### src/rtl/qpu_lsu_icb_ctrl.sv
// ICB slave between the LSU and the single-port data SRAM: buffers commands,
// range/alignment checks them, drives the SRAM and returns in-order responses.
module qpu_lsu_icb_ctrl #(
   parameter int unsigned           XLEN       = 32,
   parameter int unsigned           ADDR_SIZE  = 32,
   parameter int unsigned           RAM_AW     = 10,
   parameter logic [ADDR_SIZE-1:0]  RAM_BASE   = '0,
   parameter int unsigned           FIFO_DEPTH = 2
) (
   input  logic                          clk,
   input  logic                          rst,
   input  logic                          icb_cmd_valid,
   output logic                          icb_cmd_ready,
   input  logic [ADDR_SIZE-1:0]          icb_cmd_addr,
   input  logic                          icb_cmd_read,
   input  logic [XLEN-1:0]               icb_cmd_wdata,
   input  logic [XLEN/8-1:0]             icb_cmd_wmask,
   output logic                          icb_rsp_valid,
   input  logic                          icb_rsp_ready,
   output logic [XLEN-1:0]               icb_rsp_rdata,
   output logic                          icb_rsp_err,
   output logic                          ram_cs,
   output logic                          ram_we,
   output logic [RAM_AW-1:0]             ram_addr,
   output logic [XLEN-1:0]               ram_wdata,
   output logic [XLEN/8-1:0]             ram_wem,
   input  logic [XLEN-1:0]               ram_dout,
   output logic [$clog2(FIFO_DEPTH):0]   fifo_count,
   output logic                          idle
);

   localparam int unsigned PW = $clog2(FIFO_DEPTH);
   localparam int unsigned CW = PW + 1;
   localparam int unsigned MW = XLEN / 8;

   typedef struct packed {
      logic [ADDR_SIZE-1:0] addr;
      logic                 read;
      logic [XLEN-1:0]      wdata;
      logic [MW-1:0]        wmask;
   } cmd_t;

   cmd_t            mem_q [FIFO_DEPTH];
   cmd_t            head;
   logic [PW-1:0]   wr_ptr_q, wr_ptr_d, rd_ptr_q, rd_ptr_d;
   logic [CW-1:0]   count_q, count_d;
   logic            push, pop, empty, full, head_err;
   logic            rsp_valid_q, rsp_valid_d;
   logic            rsp_err_q, rsp_err_d;
   logic            rsp_load_q, rsp_load_d;
   logic            rsp_first_q, rsp_first_d;
   logic [XLEN-1:0] hold_q, hold_d;
   logic [XLEN-1:0] rsp_rdata;

   assign empty         = (count_q == '0);
   assign full          = (count_q == CW'(FIFO_DEPTH));
   assign icb_cmd_ready = !full;
   assign push          = icb_cmd_valid & !full;
   assign pop           = !empty & (!rsp_valid_q | icb_rsp_ready);
   assign head          = mem_q[rd_ptr_q];

   // RAM_BASE is window-aligned, so the range check reduces to matching the upper bits
   assign head_err = (head.addr[1:0] != 2'b00) |
                     (head.addr[ADDR_SIZE-1:RAM_AW+2] != RAM_BASE[ADDR_SIZE-1:RAM_AW+2]);

   always_ff @(posedge clk) begin
      if (push) begin
         mem_q[wr_ptr_q] <= '{addr: icb_cmd_addr, read: icb_cmd_read,
                              wdata: icb_cmd_wdata, wmask: icb_cmd_wmask};
      end
   end

   always_comb begin
      wr_ptr_d = wr_ptr_q;
      rd_ptr_d = rd_ptr_q;
      count_d  = count_q;
      if (push) wr_ptr_d = wr_ptr_q + PW'(1);
      if (pop)  rd_ptr_d = rd_ptr_q + PW'(1);
      case ({push, pop})
         2'b10:   count_d = count_q + CW'(1);
         2'b01:   count_d = count_q - CW'(1);
         default: count_d = count_q;
      endcase
   end

   always_comb begin
      ram_cs    = 1'b0;
      ram_we    = 1'b0;
      ram_addr  = '0;
      ram_wdata = '0;
      ram_wem   = '0;
      if (pop && !head_err) begin
         ram_cs    = 1'b1;
         ram_we    = !head.read;
         ram_addr  = head.addr[RAM_AW+1:2];
         ram_wdata = head.wdata;
         ram_wem   = head.wmask;
      end
   end

   // First response cycle takes SRAM data live; later stalled cycles replay the hold copy
   assign rsp_rdata = rsp_first_q ? (rsp_load_q ? ram_dout : '0) : hold_q;

   always_comb begin
      rsp_valid_d = rsp_valid_q;
      rsp_err_d   = rsp_err_q;
      rsp_load_d  = rsp_load_q;
      rsp_first_d = 1'b0;
      hold_d      = hold_q;
      if (rsp_first_q) hold_d = rsp_rdata;
      if (pop) begin
         rsp_valid_d = 1'b1;
         rsp_err_d   = head_err;
         rsp_load_d  = head.read & !head_err;
         rsp_first_d = 1'b1;
      end else if (rsp_valid_q && icb_rsp_ready) begin
         rsp_valid_d = 1'b0;
      end
   end

   always_ff @(posedge clk or posedge rst) begin
      if (rst) begin
         wr_ptr_q    <= '0;
         rd_ptr_q    <= '0;
         count_q     <= '0;
         rsp_valid_q <= 1'b0;
         rsp_err_q   <= 1'b0;
         rsp_load_q  <= 1'b0;
         rsp_first_q <= 1'b0;
         hold_q      <= '0;
      end else begin
         wr_ptr_q    <= wr_ptr_d;
         rd_ptr_q    <= rd_ptr_d;
         count_q     <= count_d;
         rsp_valid_q <= rsp_valid_d;
         rsp_err_q   <= rsp_err_d;
         rsp_load_q  <= rsp_load_d;
         rsp_first_q <= rsp_first_d;
         hold_q      <= hold_d;
      end
   end

   assign icb_rsp_valid = rsp_valid_q;
   assign icb_rsp_err   = rsp_err_q;
   assign icb_rsp_rdata = rsp_rdata;
   assign fifo_count    = count_q;
   assign idle          = empty & !rsp_valid_q & !ram_cs;

endmodule

### config.mk
export PLATFORM = asap7
export DESIGN_NAME = qpu_lsu_icb_ctrl
export DESIGN_NICKNAME = d
export VERILOG_FILES = /design/src/rtl/qpu_lsu_icb_ctrl.sv
export SDC_FILE = /design/constraint.sdc
export NUM_CORES = 1
export LEC_CHECK = 0
export ABC_CLOCK_PERIOD_IN_PS = 300
export BUFFER_PORTS_ARGS = -buffer_cell BUFx4_ASAP7_75t_R
export CAP_MARGIN = 20
export CORE_ASPECT_RATIO = 0.8
export CORE_MARGIN = 1.2
export CORE_UTILIZATION = 29
export CORNER = BC
export CTS_BUF_LIST = BUFx16f_ASAP7_75t_R
export CTS_CLUSTER_DIAMETER = 50
export DETAILED_ROUTE_END_ITERATION = 12
export HOLD_SLACK_MARGIN = 3.0
export SYNTH_ARGS = -nofsm -noshare
export SYNTH_HDL_FRONTEND = slang
export SYNTH_SLANG_ARGS = --single-unit
### constraint.sdc
# times in ps, capacitances in fF
create_clock -name clk -period 300 [get_ports clk]
set_input_delay 60 -clock clk [delete_from_list [all_inputs] [get_ports clk]]
set_output_delay 60 -clock clk [all_outputs]
set_load 1 [all_outputs]
==> metrics.txt <==
PortBufs 190; WP data arrival 254 ps; Top delay family on crit path compound AO/OA/AOI/OAI gates; sequential cell area 55.40 µm²; CTS clock-pin slew for the worst setup and hold paths 12 ps; clk buf depth 2; Slowest-stage cell, CP DFFASRHQNx1; Avg Inst Size Synth 0.1399 µm²; Max-cap violations 0; Comb pwr share 0.343; Flop pwr share 0.415; HPWL Detailed 1747 µm; GRT Util Overall 0.06166; crit path kind reg2out; TritonCTS buffer count 17; clock sink count 178; cells after synthesis 804; unrepaired setup endpoints after global routing true; Critical Path End Type output port; Clock Skews 15.80 ps; P&R area growth vs syn 27.80%; CTS tree built; Yosys top cell area share 0.3577; Slew Limit Fails 0; first drt pass iteration count 4; Inst Count DP 1114; FILL cells 1841; maximum vdd drop 0.009292 V; Tightest Hold Check Type in2reg; Hold WS 18.57 ps; Die Ht 20.02 µm; #FFs+latches synth 178; Seq/Total Area, Yosys 0.4924; Post-Synthesis Cell Area 112.5 µm²; Sw Share 0.3313; diode count 0; Initial DRC Count 146; largest net degree at the start of global routing 79; FF-to-FF setup slack 44 ps; grt ovf 0; total wire length 2493 µm; clock root buffer BUFx16f; Worst-Margin Slew 197.7 ps; worst endpoint required time 240 ps; CP max FO 28; crit path launch type register; Clock Latency Late Sink 59 ps; outcome finished, violations left; slowest cell delay on critical path 44 ps; nets 1120; average via count per standard cell 6.672; overall die width 24.42 µm; IO Pins 191; first-pass GRT wire length 3820 µm; CTS Hold Bufs 0; final cell count without fillers 1155; vias in the first global route 7212; Synth Flop Type DFFHQNx1; most instantiated cells after synthesis AO21x1 (140), NOR2x1 (140), DFFHQNx1 (138); final core occ 0.3786; Pwr Density 30380 nW/µm²; Core Area 379.8 µm²; worst slack, placed 21.63 ps; Internal 2920 µW; area leader, netlist DFFHQNx1; worst path buffer plus inverter count 3; Psw 1447 µW; Tcrit/Tclk final 1.048; Max Fclk 3181 MHz; Synth cell types 25; synth warn 1; Worst slew margin 0.3822; post-route worst setup slack -14.34 ps; static leakage 0.08793 µW; largest cells by area after synthesis DFFHQNx1 (36%), DFFASRHQNx1 (13%), AO21x1 (11%); FP Rows 64; Final ANT Viol Nets 0; # DRC 0; Final Setup Violations 48; fraction of registers with async set/reset 0.2247; Clock Power Share 0.243; routability cong. 0.5197; failing checks setup timing; via count 7706; post-route setup TNS -529.7 ps; Initial Util 0.2963; final count of hold timing violations 0; WL/cell 2.158 µm; H-tree levels 4; area occupied by multi-input gates 49.83 µm²; cells along the critical path NOR2x1 -> AO21x2 -> INVx3 -> OA21x2 -> BUFx6f -> AND4x1 -> BUFx4f; post-route minimum period 314.3 ps; layout cell share with drive strength beyond 1 0.2658; Die Area 488.9 µm²
-- area by class of cell --
class / count / area share
Timing Repair Buffer: 217 / 0.1629
Tie cell: 40 / 0.01217
Clock inverter: 10 / 0.006997
Tap cell: 128 / 0.02596
Clock buffer: 21 / 0.04685
Multi-Input combinational cell: 519 / 0.3466
Inverter: 42 / 0.01318
Sequential cell: 178 / 0.3853
-- power groups by stage --
stage	sequential (µW)	combinational [µW]	clock [µW]
floorplan	1820	1300	0
global placement	1840	1460	0
detailed placement	1840	1450	0
CTS	1820	1470	1070
global route	1830	1580	1110
finish	1810	1500	1060
-- kinds of logic after synthesis --
family                 Yosys count  synth area share
AND/OR/NAND/NOR                300            0.2418
flip-flops                     178            0.4924
AO/OA/AOI/OAI                  214            0.1940
XOR/XNOR                         5          0.007127
buffers and inverters          106           0.06427
other                            1         0.0003888
-- state kept, by name, indices dropped and copies added (netlist names) --
| register | flops |
|---|---|
| rsp_first_q | 1 |
| hold_q | 32 |
| wr_ptr_q | 1 |
| icb_rsp_err | 1 |
| rd_ptr_q | 1 |
| icb_rsp_valid | 1 |
| fifo_count | 2 |
| mem_q | 138 |
| rsp_load_q | 1 |
-- layer usage --
metal | vias to the layer above | track usage | wire length [µm]
M1 | 3105 | - | -
M2 | 4083 | 0.1457 | 1087
M3 | 376 | 0.1059 | 1058
M4 | 142 | 0.02529 | 194
M5 | 0 | 0.02877 | 153
M6 | 0 | 0 | 0
M7 | - | 0 | 0
-- cells in the final DEF (no fill, tap or decap), types with 3 or more instances in the layout --
cell         synthesis  final
XNOR2x2              5      5
AND2x2               3      3
AND3x1               6      6
BUFx4f               0     41
DFFASRHQNx1         40     40
DFFHQNx1           138    138
INVx1               39     39
OA211x2              3      3
BUFx3               17     15
INVx2                3      6
TIEHIx1              1     40
AND4x2               7      7
AND4x1              50     50
BUFx16f              0     21
AO21x1             140    140
NOR2x1             140    140
INVx3                0      3
AO22x1              64     64
BUFx6f               6     17
BUFx4                0    143
NAND2x1             93     93
-- worst register-to-register path: stages (launching register included) --
cell,delay [ps]
DFFASRHQNx1,50
BUFx3,20
INVx2,10
OA211x2,31
BUFx6f,29
NOR2x1,78
AO21x1,19
-- per-stage QoR --
| stage | total power (µW) | cell area [µm²] |
|---|---|---|
| after floorplan | 3119 | 114.2 |
| after global placement | 3300 | 134.0 |
| after detailed placement | 3294 | 134.0 |
| after CTS | 4356 | 141.9 |
| after global routing | 4520 | 143.8 |
| final | 4368 | 143.8 |
-- worst paths after layout --
kind,end,startpoint,cells past startpoint
max,ram_wdata[8],icb_rsp_valid,7
min,hold_q[9],ram_dout[9],2
max reg2reg,mem_q[1][11],fifo_count[0],6
min reg2reg,icb_rsp_err,icb_rsp_err,1
max in group asynchronous,hold_q[16],rst,3
min in group asynchronous,hold_q[6],rst,3
-- timing repair --
action | CTS | global route
endpoints found under the setup margin | 47 | 48
resized for setup | 0 | 61
cloned | 0 | 1
pin swaps | 18 | 11
setup buffers | 2 | 7
Power figures use the tool's default switching activity.
